$ cat src/rtl/instr_pkg.sv
// rtl/instr_pkg.sv - shared encodings, states and field positions for instr_sequencer
package instr_pkg;

    // Instruction class encodings in bits [31:28]; anything above CLS_HALT is illegal
    localparam logic [3:0] CLS_ALU   = 4'd0;
    localparam logic [3:0] CLS_LOADI = 4'd1;
    localparam logic [3:0] CLS_BRZ   = 4'd2;
    localparam logic [3:0] CLS_HALT  = 4'd3;

    // ALU operation used to test a register for zero (x | x == 0 iff x == 0)
    localparam logic [3:0] OP_OR = 4'd3;

    // Field positions
    localparam int CLS_HI   = 31;
    localparam int CLS_LO   = 28;
    localparam int OPC_HI   = 27;
    localparam int OPC_LO   = 24;
    localparam int DST_HI   = 23;
    localparam int DST_LO   = 19;
    localparam int SRC1_HI  = 18;
    localparam int SRC1_LO  = 14;
    localparam int SRC2_HI  = 13;
    localparam int SRC2_LO  = 9;
    localparam int SHAMT_HI = 8;
    localparam int SHAMT_LO = 4;
    localparam int IMM_HI   = 18;
    localparam int IMM_LO   = 0;
    localparam int TGT_HI   = 3;
    localparam int TGT_LO   = 0;

    typedef enum logic [2:0] {
        IDLE  = 3'd0,
        FETCH = 3'd1,
        EXEC  = 3'd2,
        WB    = 3'd3,
        HALT  = 3'd4
    } seqState_e;

    function automatic logic [31:0] signExtImm(input logic [18:0] imm);
        return {{13{imm[18]}}, imm};
    endfunction

endpackage

$ cat src/rtl/instr_sequencer_prog_mem.sv
// rtl/instr_sequencer_prog_mem.sv - program store with synchronous write and combinational read
module prog_mem #(
    parameter int DEPTH = 16,
    parameter int AW    = 4
) (
    input  logic          clk,
    input  logic          wrEn,
    input  logic [AW-1:0] wrAddr,
    input  logic [31:0]   wrData,
    input  logic [AW-1:0] rdAddr,
    output logic [31:0]   rdData
);

    logic [31:0] mem [DEPTH];

    // Program image survives sequencer reset, so the array has no reset branch
    always_ff @(posedge clk) begin
        if (wrEn) begin
            mem[wrAddr] <= wrData;
        end
    end

    assign rdData = mem[rdAddr];

endmodule

$ cat src/rtl/instr_sequencer.sv
// rtl/instr_sequencer.sv - fetch/execute/writeback sequencer driving a regfile/ALU datapath
module instr_sequencer
    import instr_pkg::*;
#(
    parameter  int PROG_DEPTH = 16,
    localparam int AW = $clog2(PROG_DEPTH)
) (
    input  logic               clk,
    input  logic               rstN,
    input  logic               start,
    input  logic               progWrEn,
    input  logic [AW-1:0]      progAddr,
    input  logic [31:0]        progData,
    input  logic signed [31:0] aluResult,
    output logic               wrEnable,
    output logic [4:0]         wrReg,
    output logic [4:0]         rdReg1,
    output logic [4:0]         rdReg2,
    output logic [3:0]         opCode,
    output logic [4:0]         shiftAmt,
    output logic               selCh,
    output logic [31:0]        selData,
    output logic               busy,
    output logic               done,
    output logic               illegal,
    output logic [AW-1:0]      pc
);

    seqState_e     state;
    seqState_e     stateNext;
    logic [AW-1:0] pcNext;
    logic [31:0]   ir;
    logic [31:0]   irNext;
    logic          illegalNext;
    logic [31:0]   fetchWord;
    logic          memWrEn;

    logic [3:0]    fetchClass;
    logic [3:0]    irClass;
    logic [3:0]    irOpc;
    logic [4:0]    irDst;
    logic [4:0]    irSrc1;
    logic [4:0]    irSrc2;
    logic [4:0]    irShamt;
    logic [18:0]   irImm;
    logic [3:0]    irTgt;

    // Loading is only safe while nothing is executing out of the store
    assign memWrEn = progWrEn && ((state == IDLE) || (state == HALT));

    prog_mem #(
        .DEPTH(PROG_DEPTH),
        .AW   (AW)
    ) uProgMem (
        .clk   (clk),
        .wrEn  (memWrEn),
        .wrAddr(progAddr),
        .wrData(progData),
        .rdAddr(pc),
        .rdData(fetchWord)
    );

    assign fetchClass = fetchWord[CLS_HI:CLS_LO];
    assign irClass    = ir[CLS_HI:CLS_LO];
    assign irOpc      = ir[OPC_HI:OPC_LO];
    assign irDst      = ir[DST_HI:DST_LO];
    assign irSrc1     = ir[SRC1_HI:SRC1_LO];
    assign irSrc2     = ir[SRC2_HI:SRC2_LO];
    assign irShamt    = ir[SHAMT_HI:SHAMT_LO];
    assign irImm      = ir[IMM_HI:IMM_LO];
    assign irTgt      = ir[TGT_HI:TGT_LO];

    // Sequencer state, program counter, instruction register and sticky illegal flag
    always_ff @(posedge clk or negedge rstN) begin
        if (!rstN) begin
            state   <= IDLE;
            pc      <= '0;
            ir      <= '0;
            illegal <= 1'b0;
        end else begin
            state   <= stateNext;
            pc      <= pcNext;
            ir      <= irNext;
            illegal <= illegalNext;
        end
    end

    // Next-state logic and datapath controls; outputs depend only on registered state so reset clears them at once
    always_comb begin
        stateNext   = state;
        pcNext      = pc;
        irNext      = ir;
        illegalNext = illegal;
        wrEnable    = 1'b0;
        wrReg       = '0;
        rdReg1      = '0;
        rdReg2      = '0;
        opCode      = '0;
        shiftAmt    = '0;
        selCh       = 1'b0;
        selData     = '0;
        busy        = 1'b0;
        done        = 1'b0;

        case (state)
            IDLE, HALT: begin
                done = (state == HALT);
                if (start) begin
                    stateNext   = FETCH;
                    pcNext      = '0;
                    illegalNext = 1'b0;
                end
            end

            FETCH: begin
                busy   = 1'b1;
                irNext = fetchWord;
                case (fetchClass)
                    CLS_ALU, CLS_BRZ: stateNext = EXEC;
                    CLS_LOADI:        stateNext = WB;
                    CLS_HALT:         stateNext = HALT;
                    default: begin
                        stateNext   = HALT;
                        illegalNext = 1'b1;
                    end
                endcase
            end

            EXEC: begin
                busy = 1'b1;
                if (irClass == CLS_BRZ) begin
                    rdReg1    = irSrc1;
                    rdReg2    = irSrc1;
                    opCode    = OP_OR;
                    pcNext    = (aluResult == 32'sd0) ? AW'(irTgt) : pc + AW'(1);
                    stateNext = FETCH;
                end else begin
                    rdReg1    = irSrc1;
                    rdReg2    = irSrc2;
                    opCode    = irOpc;
                    shiftAmt  = irShamt;
                    stateNext = WB;
                end
            end

            WB: begin
                busy      = 1'b1;
                wrEnable  = 1'b1;
                wrReg     = irDst;
                pcNext    = pc + AW'(1);
                stateNext = FETCH;
                if (irClass == CLS_LOADI) begin
                    selCh   = 1'b0;
                    selData = signExtImm(irImm);
                end else begin
                    selCh    = 1'b1;
                    rdReg1   = irSrc1;
                    rdReg2   = irSrc2;
                    opCode   = irOpc;
                    shiftAmt = irShamt;
                end
            end

            default: stateNext = IDLE;
        endcase
    end

endmodule
$ cat config.mk
export PLATFORM = ihp-sg13g2
export DESIGN_NAME = instr_sequencer
export DESIGN_NICKNAME = d
export VERILOG_FILES = /design/src/rtl/instr_pkg.sv /design/src/rtl/instr_sequencer_prog_mem.sv /design/src/rtl/instr_sequencer.sv
export SDC_FILE = /design/constraint.sdc
export NUM_CORES = 1
export LEC_CHECK = 0
export ABC_AREA = 1
export BUFFER_PORTS_ARGS = -buffer_cell sg13g2_buf_4
export CAP_MARGIN = 20
export CELL_PAD_IN_SITES_DETAIL_PLACEMENT = 1
export CELL_PAD_IN_SITES_GLOBAL_PLACEMENT = 1
export CORE_UTILIZATION = 50
export CTS_BUF_LIST = sg13g2_buf_4
export DETAILED_ROUTE_END_ITERATION = 7
export PLACE_DENSITY = 0.87
export SYNTH_ARGS = -nofsm -noshare
export SYNTH_HDL_FRONTEND = slang
export SYNTH_HIERARCHICAL = 1
export SYNTH_SLANG_ARGS = --single-unit
$ cat constraint.sdc
create_clock -name clk -period 1.5 [get_ports clk]
set_input_delay 0.3 -clock clk [delete_from_list [all_inputs] [get_ports clk]]
set_output_delay 0.3 -clock clk [all_outputs]
set_load 0.05 [all_outputs]
# == Word level (Yosys, flattened, before mapping) ==
# Memory sizes are Yosys's and may differ from the RTL's.
# Index checks and enable logic that the tools add are counted.
# op_classes
eq_ne,12
reduce_logical,13
muxes,32
add_sub_neg,1
# ops
operator,n
$mux 32,2
$logic_not 32->1,1
$mux 5,6
$pmux 5 s2,3
$mux 4,5
$eq 4x2->1 const B,3
$pmux 3 s4,1
$pmux 4 s3,1
$mux 1,9
$eq 4x1->1 const B,2
$pmux 4 s2,1
$eq 3x2->1 const B,2
$ne 2x2->1 const B,3
$pmux 3 s2,1
$reduce_and 3->1,2
$add 4x1->4 const B,1
$logic_not 4->1,1
$reduce_or 2->1,2
$reduce_or 4->1,1
$eq 3x1->1 const B,1
$eq 3x3->1 const B,1
$logic_not 3->1,1
$mux 3,1
$reduce_bool 3->1,1
other kinds (6),6
# word_totals
in_bits,72
elab_cells,63
reg_bits,40
output_inout_bits,65
memories,1
ramBits,512
# mem_list
name,depth,width,rd,rd_clocked_by_memory_dff,write_ports,line,rtl
uProgMem.mem,16,32,1,0,1,instr_sequencer_prog_mem.sv:14,logic [31:0] mem [DEPTH];

# == Depth between registers and ports, before layout ==
# Gate-level depths: netlist (run 1).
# logic_depth
depth_word,5
depth_mapped,14
depth_no_buf,11

# == Cells and area by module ==
# Netlist (run 1), hierarchy kept.
# modules_own_cells
mod,seq_area_each_um2,area_per_inst_um2,cells_each,n_inst
prog_mem,25082.3,48820.1,3025,1
instr_sequencer,1959.6,4055.1,274,1

# == Worst setup path after synthesis (run 1) ==
# No wires, ideal clock.
# synth_path
kind,flip-flop to output port
startpoint,register ir[30]
endpoint,output port selData[19]
n_path_buf,2
setup_slack_ns,-0.532
arrival_ns,1.732
t_required_ns,1.200
stages_incl_launch_ff,6
path_cell_list,dfrbpq_1 -> nor4_2 -> buf_2 -> inv_1 -> nor3_1 -> buf_1
# synth_between
elab_chain_cells,3
# synth_lines
item,line,rtl
from (decl),instr_sequencer.sv:32,logic [31:0] ir;
from (signal assigned),instr_sequencer.sv:83,ir <= irNext;
$eq 4x1->1,instr_sequencer.sv:152,if (irClass == CLS_LOADI) begin
$mux 32,instr_sequencer.sv:152,
$mux 32,instr_sequencer.sv:105,case (state)
to (decl),instr_sequencer.sv:22,"output logic [31:0] selData,"
# No other way between the ends.

# == Worst setup path after layout (run 1) ==
# layout_path
startpoint,register state[1]
endpoint,output port rdReg2[4]
# layout_between
elab_chain_cells,2
elab_cells_between_ends,3
classes_between,eq/ne: 2; mux: 1
# layout_lines
item,line,rtl
from (decl),instr_sequencer.sv:29,seqState_e state;
from (signal assigned),instr_sequencer.sv:81,state <= stateNext;
$eq 3x2->1,instr_sequencer.sv:105,
$pmux 5 s2 (*),instr_sequencer.sv:105,
to (decl),instr_sequencer.sv:18,"output logic [4:0] rdReg2,"
# Every way passes the cells marked *; elsewhere a longest branch is shown, timed or not.

==> results.sh, run 1 <==
export IMPL_area_growth_pct=22.3
export IMPL_deepest_level_of_the_cts_h_tree=4
export IMPL_drt_drc_violations_left=0
export IMPL_powerDensity_nw_per_um2=832
export IMPL_timing_rr_end="uProgMem/mem[8][10]"
export IMPL_via_per_inst=6.39
export IMPL_number_of_iterations_in_the_first_detailed_routing_pass=5
export IMPL_globalRouteOverflowTotal=0
export IMPL_p_leak_nw=2410
export IMPL_worst_max_slew_pin_slew_ps=372
export IMPL_num_tap_cells=0
export IMPL_path_cells="inv_2 -> nor2_2 -> inv_2 -> nor2_2 -> inv_2 -> nor2_2 -> nor2_2 -> inv_4 -> nand2_2 -> o21ai_1 -> buf_4"
export IMPL_cts_root_buf="buf_4"
export IMPL_synth_seq_cells=552
export IMPL_drt_iter0_markers=2534
export IMPL_clockBufferDepth=3
export IMPL_finalCritPeriodShare_pct=134
export IMPL_critical_path_startpoint_type="flip-flop"
export IMPL_slowest_delay_ps=210
export IMPL_io_pins=137
export IMPL_synthDistinctLibCells=31
export IMPL_crit_buf_inv=5
export IMPL_antenna_found_initial=0
export IMPL_final_antenna_net_count=0
export IMPL_status="complete, but fails checks"
export IMPL_max_slew_margin_rel_pct=85.2
export IMPL_number_of_cells_traversed_by_the_worst_hold_path=3
export IMPL_critPathRequiredTime_ps=1200
export IMPL_hold_viol=0
export IMPL_yosys_area_top_type="dfrbpq_1"
export IMPL_critical_path_class="flip-flop to output port"
export IMPL_final_setup_tns_ps=-44520
export IMPL_holdPathEnd="uProgMem/mem[13][19]"
export IMPL_clock_pin_transition_on_the_worst_setup_and_hold_timing_paths_ps=60
export IMPL_final_nets=4445
export IMPL_numClockSinks=552
export IMPL_gp_routability_congestion=0.549
export IMPL_synthTopCellsByArea="dfrbpq_1 (51%), nand2_1 (13%), o21ai_1 (7.9%)"
export IMPL_floorplan_initialDensity_pct=50.7
export IMPL_core_region_area_um2=104000
export IMPL_placed_area_um2=58300
export IMPL_hold_path_class="input pin to flip-flop"
export IMPL_placement_rows=85
export IMPL_postSynthCellCount=3299
export IMPL_cell_family_contributing_the_most_delay_on_the_critical_path="simple AND/OR/NAND/NOR gates"
export IMPL_diodes=0
export IMPL_clock_latency_ps=590
export IMPL_cpMaxStageDelayCell="dfrbpq_2"
export IMPL_finalPower_w=0.0538
export IMPL_finalMaxSlewViolations=0
export IMPL_grt_first_pass_wirelength_um=206000
export IMPL_maxCapViolCount=0
export IMPL_rr_startpoint="state[1]"
export IMPL_worst_slack_ps=-503
export IMPL_clock_tree_from_tritoncts="done"
export IMPL_die_w_um=360
export IMPL_finalWorstPathRequiredPeriod_ps=2000
export IMPL_drt_wl_total_um=161000
export IMPL_vdd_drop_max_uv=17800
export IMPL_seq_area_frac_synth_pct=51.1
export IMPL_final_setup_viol_count=404
export IMPL_critical_path_most_common_cell="nor2_2"
export IMPL_avgSynthCellArea_um2=16.0
export IMPL_synth_top_cell_area_share_pct=51.1
export IMPL_first_global_vias=26500
export IMPL_routed_via_count=28400
export IMPL_tritoncts_num_buffers=119
export IMPL_r2r_setup_slack_ps=-230
export IMPL_violations_in_the_final_reports="max-fanout violations, negative setup slack"
export IMPL_fp_dieH_um=360
export IMPL_largest_net_degree_at_the_start_of_global_routing=17
export IMPL_crit_path_max_fanout=5
export IMPL_fmax_mhz=499
export IMPL_route_detailed_wl_per_inst_um=36.3
export IMPL_fp_dieArea_um2=130000
export IMPL_final_layout_size_suffix_gt1_share_pct=16.6
export IMPL_endpoint_kind="output port"
export IMPL_drv_fanout=1
export IMPL_cp_arrival_ps=1700
export IMPL_global_route_usage_total_pct=13.6
export IMPL_rsz_0062_raised_after_global_routing="true"
export IMPL_buffer_ports_inserted=136
export IMPL_final_cell_area_um2=64700
export IMPL_min_delay_start="progData[19]"
export IMPL_final_setup_skew_ps=60.0
export IMPL_worst_r2r_cell_count=13
export IMPL_synth_warnings=4
export IMPL_dpl_hpwl_um=94800
export IMPL_synth_cell_area_um2=52900
[flip-flops by register name, indices dropped and copies added, names as in the netlist]
| signal | cells |
|---|---|
| uProgMem/mem | 512 |
| illegal | 1 |
| ir | 32 |
| pc | 4 |
| state | 3 |
[routing by layer]
metal	wire, µm	track usage, %	vias up
Metal1	-	-	12800
Metal2	83000	35.2	13800
Metal3	62300	20.2	1719
Metal4	15700	0.737	24
Metal5	437	0	-
[area by class of cell]
type	instances	area (µm²)
fillers	6911	39600
multi-input cells	2281	19300
clock buffers	129	1870
flip-flops and latches	552	27100
inverters	188	1080
clock inverters	61	399
tie cells	512	3720
repair buffers	719	11300
[metrics by stage]
stage	hold slack, ps	cells	util (%)	worst slack (ps)
after detailed placement	278	4148	55.9	-166
after global placement	274	4147	55.9	-45.9
final	103	4442	62.0	-503
after CTS	1.11	4394	60.1	-392
after floorplan	264	3810	-	-93.5
after global routing	24.0	4442	62.0	-656
[kinds of logic after synthesis]
group	count (synthesis)	synth area share (%)
other	1	0.0137
AO/OA/AOI/OAI	615	10.6
XOR/XNOR	2	0.0549
multiplexers	18	0.618
AND/OR/NAND/NOR	1646	24.7
buffers and inverters	465	12.9
flip-flops	552	51.1
[Yosys cell counts (all sizes together)]
library cell	instances
nor4	1
nand4	5
nand3	319
buf	277
nor3	14
nand2b	159
nand2	951
xnor2	1
and3	10
inv	188
nand3b	4
nor2b	13
o21ai	463
a22oi	1
a21oi	151
and2	1
nor2	169
mux2	18
xor2	1
dfrbpq	552
tiehi	1
[timing repair]
action	4_1_cts	5_1_grt
setup endpoints to repair	115	582
setup buffers	31	49
resized for setup	192	199
endpoints found under the hold margin	36	12
hold buffers	26	6
pin swaps	27	32
[layout by cell type (no fill, tap or decap), drive strengths merged, types with 14 or more instances in the layout]
cell type,instances
nand2b,159
nand2,951
mux2,18
dlygate4sd3,32
nand3,319
nor2,169
buf,816
tiehi,512
o21ai,463
dfrbpq,552
a21oi,151
nor3,14
inv,249
[power by group]
group	switching, W	internal [W]	total [W]
Clock	0.00436	0.00333	0.00769
Combinational	0.00854	0.00576	0.0143
Sequential	0.00284	0.0290	0.0318
Total	0.0157	0.0381	0.0538
[worst register-to-register path: cells and delay by family, from the launching register on]
| family | cells | stage delay, ps |
|---|---|---|
| buf+inv | 8 | 710 |
| compound gates | 1 | 200 |
| flops | 1 | 210 |
| simple gates | 4 | 440 |
[worst max-delay path by stage]
stage	startpoint	to	cells past startpoint
3_5_place_dp	progWrEn	uProgMem/mem[10][28]	10
6_report	state[1]	rdReg2[4]	11
3_3_place_gp	pc[2]	ir[26]	10
4_1_cts	state[1]	rdReg2[4]	11
5_1_grt	state[0]	rdReg2[4]	10
2_1_floorplan	ir[30]	selData[19]	5
Power figures use the tool's default switching activity.
==> run 2: changes to the inputs <==
==> constraint.sdc (replaced) <==
create_clock -name clk -period 1.5 [get_ports clk]
set_input_delay 0.225 -clock clk [delete_from_list [all_inputs] [get_ports clk]]
set_output_delay 0.225 -clock clk [all_outputs]
set_load 0.05 [all_outputs]
==> results.sh, run 2 (synthesis results as in run 1) <==
export IMPL_status="complete, but fails checks"
export IMPL_violations_in_the_final_reports="max-fanout violations, negative setup slack"
export IMPL_drt_wl_total_um=174000
export IMPL_num_tap_cells=0
export IMPL_largest_net_degree_at_the_start_of_global_routing=17
export IMPL_maxCapViolCount=0
export IMPL_clock_tree_from_tritoncts="done"
export IMPL_fp_dieArea_um2=130000
export IMPL_finalWorstPathRequiredPeriod_ps=1950
export IMPL_cts_root_buf="buf_4"
export IMPL_cpMaxStageDelayCell="dfrbpq_2"
export IMPL_final_nets=4503
export IMPL_critical_path_startpoint_type="flip-flop"
export IMPL_endpoint_kind="output port"
export IMPL_hold_viol=0
export IMPL_largest_reg_flops=512
export IMPL_fin_util_pct=64.5
export IMPL_dpl_hpwl_um=94000
export IMPL_route_detailed_wl_per_inst_um=38.8
export IMPL_cell_family_contributing_the_most_delay_on_the_critical_path="buffers and inverters"
export IMPL_placement_rows=85
export IMPL_clockBufferDepth=3
export IMPL_clock_latency_ps=590
export IMPL_fill_cells=6753
export IMPL_globalRouteOverflowTotal=0
export IMPL_final_layout_size_suffix_gt1_share_pct=19.7
export IMPL_buffer_ports_inserted=136
export IMPL_preCtsSetupSlack_ps=-88.9
export IMPL_first_global_vias=26400
export IMPL_floorplan_initialDensity_pct=50.7
export IMPL_p_leak_nw=2280
export IMPL_core_region_area_um2=104000
export IMPL_final_setup_tns_ps=-49290
export IMPL_gp_routability_congestion=0.554
export IMPL_reg_top3="uProgMem/mem: 512 flops, ir: 32 flops, pc: 4 flops"
export IMPL_numClockSinks=552
export IMPL_drt_iter0_markers=2883
export IMPL_finalCritPeriodShare_pct=130
export IMPL_io_pins=137
export IMPL_slowest_delay_ps=240
export IMPL_final_setup_viol_count=469
export IMPL_finalMaxSlewViolations=0
export IMPL_grt_first_pass_wirelength_um=199000
export IMPL_final_antenna_net_count=0
export IMPL_global_route_usage_total_pct=13.0
export IMPL_critical_path_class="flip-flop to output port"
export IMPL_area_growth_pct=27.1
export IMPL_path_cells="nor2_2 -> inv_2 -> nor2_2 -> inv_4 -> buf_1 -> nor3_2 -> buf_2 -> buf_8 -> buf_8"
export IMPL_vdd_drop_max_uv=23000
export IMPL_max_slew_margin_rel_pct=81.2
export IMPL_via_per_inst=6.61
export IMPL_worst_max_slew_pin_slew_ps=472
export IMPL_rsz_0062_raised_after_global_routing="true"
export IMPL_worst_slack_ps=-451
export IMPL_hold_path_class="input pin to flip-flop"
export IMPL_tritoncts_num_buffers=114
export IMPL_final_setup_skew_ps=42.4
export IMPL_cp_arrival_ps=1730
export IMPL_deepest_level_of_the_cts_h_tree=4
export IMPL_drt_drc_violations_left=0
export IMPL_fmax_mhz=512
export IMPL_powerDensity_nw_per_um2=821
export IMPL_crit_buf_inv=6
export IMPL_antenna_found_initial=0
export IMPL_die_w_um=360
export IMPL_final_cell_mix="nand2_1 (874), dfrbpq_1 (543), tiehi (512)"
export IMPL_critPathRequiredTime_ps=1270
export IMPL_largest_reg_by_ff_count="uProgMem/mem"
export IMPL_layout_cells_most_common="nand2_1"
export IMPL_crit_path_max_fanout=8
export IMPL_drv_fanout=1
export IMPL_routed_via_count=29700
export IMPL_fp_dieH_um=360
export IMPL_clock_pin_transition_on_the_worst_setup_and_hold_timing_paths_ps=60
export IMPL_number_of_iterations_in_the_first_detailed_routing_pass=5
export IMPL_diodes=0
run 2: cell types whose count changed in the layout (fill, tap and decap cells not counted), sizes merged:
cell,change
buf,+62
inv,-13
dlygate4sd3,+1
run 2: per-layer routing:
metal,vias to the layer above,global-route usage [%],wire length [µm]
Metal1,12900,-,-
Metal5,-,0,320
Metal4,23,0.730,18900
Metal3,2059,20.2,65500
Metal2,14700,32.5,89600
run 2: path summary, 6_finish.rpt:
kind                                          start                    to  slack (ps)  cells after the start
worst min register to register  uProgMem/mem[7][25]   uProgMem/mem[7][25]         290                      2
worst min-delay path                    progAddr[0]  uProgMem/mem[10][11]         100                      5
worst max register to register             state[1]   uProgMem/mem[1][18]        -200                     13
min in group asynchronous                      rstN                 pc[2]         460                      3
max in group asynchronous                      rstN                ir[20]         650                      3
worst max-delay path                       state[2]           selData[31]        -450                      9
run 2: metrics by stage:
step / total power (W) / instance area (µm²) / std cells / hold WS (ps)
floorplan: 0.0390 / 56600 / 3810 / 264
finish: 0.0551 / 67200 / 4492 / 95.4
CTS: 0.0507 / 61300 / 4389 / 12.7
detailed placement: 0.0432 / 57500 / 4153 / 279
global placement: 0.0424 / 57500 / 4153 / 274
global route: 0.0571 / 67200 / 4492 / 28.5
run 2: timing repair:
item,CTS,global route
endpoints found under the hold margin,182,7
hold buffers,31,2
resized for setup,163,605
setup endpoints to repair,124,512
setup buffers,32,111
pin swaps,27,58
run 2: layout make-up:
cell class	instances	area, µm²	share of cell area, %
Multi-Input combinational cell	2281	19900	29.6
Clock inverter	48	301	0.448
Timing Repair Buffer	782	13300	19.8
Sequential cell	552	27100	40.3
Inverter	188	1090	1.62
Clock buffer	129	1870	2.79
Tie cell	512	3720	5.53
run 2: power by group:
part | internal (W) | switching (W) | total, W
Combinational | 0.00633 | 0.00909 | 0.0154
Sequential | 0.0290 | 0.00313 | 0.0321
Clock | 0.00328 | 0.00433 | 0.00761
run 2: tightest hold or removal path, delay by kind of cell:
kind            cells  cell delay [ps]
buf+inv             2              200
simple gates        2              150
compound gates      1               70
==> run 3: changes to the inputs <==
- CORE_UTILIZATION: 50 -> 51
- SYNTH_HIERARCHICAL: 1 -> not set
==> results.sh, run 3 <==
export IMPL_status="complete, but fails checks"
export IMPL_violations_in_the_final_reports="max-fanout violations, negative setup slack"
export IMPL_tritoncts_num_buffers=113
export IMPL_seq_area_frac_synth_pct=51.5
export IMPL_global_route_usage_total_pct=13.1
export IMPL_dominant_combinational_cell_family_by_area_after_synthesis="simple AND/OR/NAND/NOR gates"
export IMPL_final_cell_mix="nand2_1 (557), o21ai_1 (555), dfrbpq_1 (545)"
export IMPL_num_tap_cells=0
export IMPL_route_detailed_wl_per_inst_um=33.5
export IMPL_io_pins=137
export IMPL_synth_seq_cells=552
export IMPL_largest_reg_flops=512
export IMPL_drv_fanout=1
export IMPL_postSynthCellCount=2946
export IMPL_maxCapViolCount=0
export IMPL_drt_drc_violations_left=0
export IMPL_area_fraction_in_and_or_nand_and_nor_cells_after_synthesis_pct=21.2
export IMPL_vdd_drop_max_uv=17100
export IMPL_slowest_delay_ps=200
export IMPL_layout_cells_most_common="nand2_1"
export IMPL_dpl_hpwl_um=95000
export IMPL_clock_pin_transition_on_the_worst_setup_and_hold_timing_paths_ps=50
export IMPL_final_setup_skew_ps=31.3
export IMPL_yosys_area_top_type="dfrbpq_1"
export IMPL_hold_viol=0
export IMPL_area_growth_pct=18.0
export IMPL_dominant_cell_by_count_in_the_synthesized_netlist="nand2_1"
export IMPL_max_slew_margin_rel_pct=82.7
export IMPL_finalMaxSlewViolations=0
export IMPL_fp_dieArea_um2=127000
export IMPL_grt_first_pass_wirelength_um=190000
export IMPL_synth_mux_area_fraction_pct=0.0692
export IMPL_gp_routability_congestion=0.480
export IMPL_reg_top3="uProgMem.mem: 512 flops, ir: 32 flops, pc: 4 flops"
export IMPL_cp_arrival_ps=1630
export IMPL_worst_slack_ps=-354
export IMPL_cts_root_buf="buf_4"
export IMPL_placement_rows=84
export IMPL_largest_net_degree_at_the_start_of_global_routing=17
export IMPL_critical_path_class="flip-flop to output port"
export IMPL_final_setup_viol_count=557
export IMPL_final_layout_size_suffix_gt1_share_pct=18.9
export IMPL_holdWs_ps=98.1
export IMPL_crit_path_max_fanout=5
export IMPL_fin_util_pct=60.9
export IMPL_drt_wl_total_um=138000
export IMPL_buffer_ports_inserted=136
export IMPL_endpoint_kind="output port"
export IMPL_fp_dieH_um=356
export IMPL_synthTopCellsByArea="dfrbpq_1 (52%), o21ai_1 (9.6%), buf_16 (8.9%)"
export IMPL_critical_path_startpoint_type="flip-flop"
export IMPL_clock_latency_ps=550
export IMPL_drt_iter0_markers=1780
export IMPL_final_nets=4115
export IMPL_diodes=0
export IMPL_clockBufferDepth=3
export IMPL_final_antenna_net_count=0
export IMPL_critical_path_most_common_cell="nor2_2"
export IMPL_floorplan_initialDensity_pct=51.6
export IMPL_synthXorXnorAreaFrac_pct=0.0830
export IMPL_hold_path_class="input pin to flip-flop"
export IMPL_synth_top_cell_area_share_pct=51.5
export IMPL_via_per_inst=6.08
export IMPL_largest_reg_by_ff_count="uProgMem.mem"
export IMPL_synth_ff_type="dfrbpq_1"
export IMPL_p_leak_nw=2450
export IMPL_rsz_0062_raised_after_global_routing="true"
export IMPL_synthDistinctLibCells=36
export IMPL_core_region_area_um2=102000
export IMPL_antenna_found_initial=1
export IMPL_number_of_iterations_in_the_first_detailed_routing_pass=5
export IMPL_synth_compound_area_share_pct=12.8
export IMPL_critPathRequiredTime_ps=1270
export IMPL_avgSynthCellArea_um2=17.8
export IMPL_path_cells="inv_2 -> nor2_2 -> inv_2 -> nor2_2 -> nor2b_2 -> nor2_2 -> buf_8 -> inv_8 -> nand2_2 -> o21ai_1 -> buf_4"
export IMPL_post_synth_most_frequent_cells="nand2_1 (567), o21ai_1 (555), dfrbpq_1 (552), nand3_1 (244), nand2b_1 (189)"
export IMPL_finalCritPeriodShare_pct=124
export IMPL_cpMaxStageDelayCell="dfrbpq_2"
export IMPL_worst_max_slew_pin_slew_ps=434
export IMPL_synth_warnings=1
export IMPL_synth_cell_area_um2=52500
export IMPL_numClockSinks=552
export IMPL_clock_tree_from_tritoncts="done"
export IMPL_routed_via_count=24900
export IMPL_deepest_level_of_the_cts_h_tree=4
export IMPL_first_global_vias=24500
export IMPL_die_w_um=356
export IMPL_powerDensity_nw_per_um2=889
export IMPL_fmax_mhz=539
export IMPL_globalRouteOverflowTotal=0
export IMPL_finalWorstPathRequiredPeriod_ps=1850
==> run 3: changes by cell type after synthesis, sizes merged, moves of 28 or more <==
cell and delta:
a221oi +30, nand3 -75, nor2 -52, a22oi +39
inv -108, nor3 +28, o21ai +92, nand2 -259
nand2b +31, a21oi -63
==> run 3: layout make-up <==
| class | count | area [µm²] |
|---|---|---|
| Clock buffer | 113 | 1640 |
| Clock inverter | 62 | 381 |
| Fill cell | 6683 | 39700 |
| Inverter | 80 | 528 |
| Multi-Input combinational cell | 2046 | 18200 |
| Sequential cell | 552 | 27100 |
| Tie cell | 512 | 3720 |
| Timing Repair Buffer | 738 | 10400 |
==> run 3: final timing paths <==
check	startpoint	to	slack, ps	depth (start not counted)
min in group asynchronous	rstN	pc[1]	310	2
hold reg to reg	uProgMem.mem[5][26]	uProgMem.mem[5][26]	290	2
setup / recovery	state[1]	rdReg2[0]	-350	11
setup reg to reg	state[1]	uProgMem.mem[8][12]	-250	13
hold / removal	progData[17]	uProgMem.mem[10][17]	100	3
max in group asynchronous	rstN	ir[3]	690	3
==> run 3: through the flow <==
| step | total power [W] | setup TNS [ps] | std cells | setup slack [ps] | instance area, µm² |
|---|---|---|---|---|---|
| after CTS | 0.0537 | -15900 | 4055 | -304 | 60100 |
| after global routing | 0.0575 | -120470 | 4103 | -529 | 61900 |
| final | 0.0550 | -68670 | 4103 | -354 | 61900 |
| after global placement | 0.0458 | -75.0 | 3794 | -34.1 | 55700 |
| after floorplan | 0.0422 | -3290 | 3457 | -192 | 56400 |
| after detailed placement | 0.0467 | -1360 | 3797 | -165 | 55800 |
==> run 3: power by group <==
part | internal [W] | switching [W]
Clock | 0.00293 | 0.00395
Combinational | 0.00658 | 0.00965
Sequential | 0.0292 | 0.00274
==> run 3: cells by family after synthesis <==
family	count (synthesis)
xor gates and xnor gates	3
muxes	2
and+or+nand+nor	1328
DFF	552
buffers and inverters	347
AOI/OAI and AO/OA	713
other	1
==> run 3: layer usage <==
| layer | routed length [µm] | up-vias | global-route usage, % |
|---|---|---|---|
| Metal1 | - | 12000 | - |
| Metal2 | 71400 | 12000 | 32.0 |
| Metal3 | 59000 | 911 | 20.9 |
| Metal4 | 7190 | 10 | 0.378 |
| Metal5 | 68 | - | 0 |
==> run 3: critical path: cells and delay by family, from the launching register on <==
kind,cells,cell delay [ps]
simple gates,5,430
buf+inv,5,380
flops,1,200
compound gates,1,80
==> run 3: repair_timing <==
item | in CTS | in global routing
hold buffers | 33 | 3
resized for setup | 212 | 149
setup buffers | 51 | 60
pin swaps | 13 | 20
endpoints found under the setup margin | 95 | 569
endpoints found under the hold margin | 104 | 4
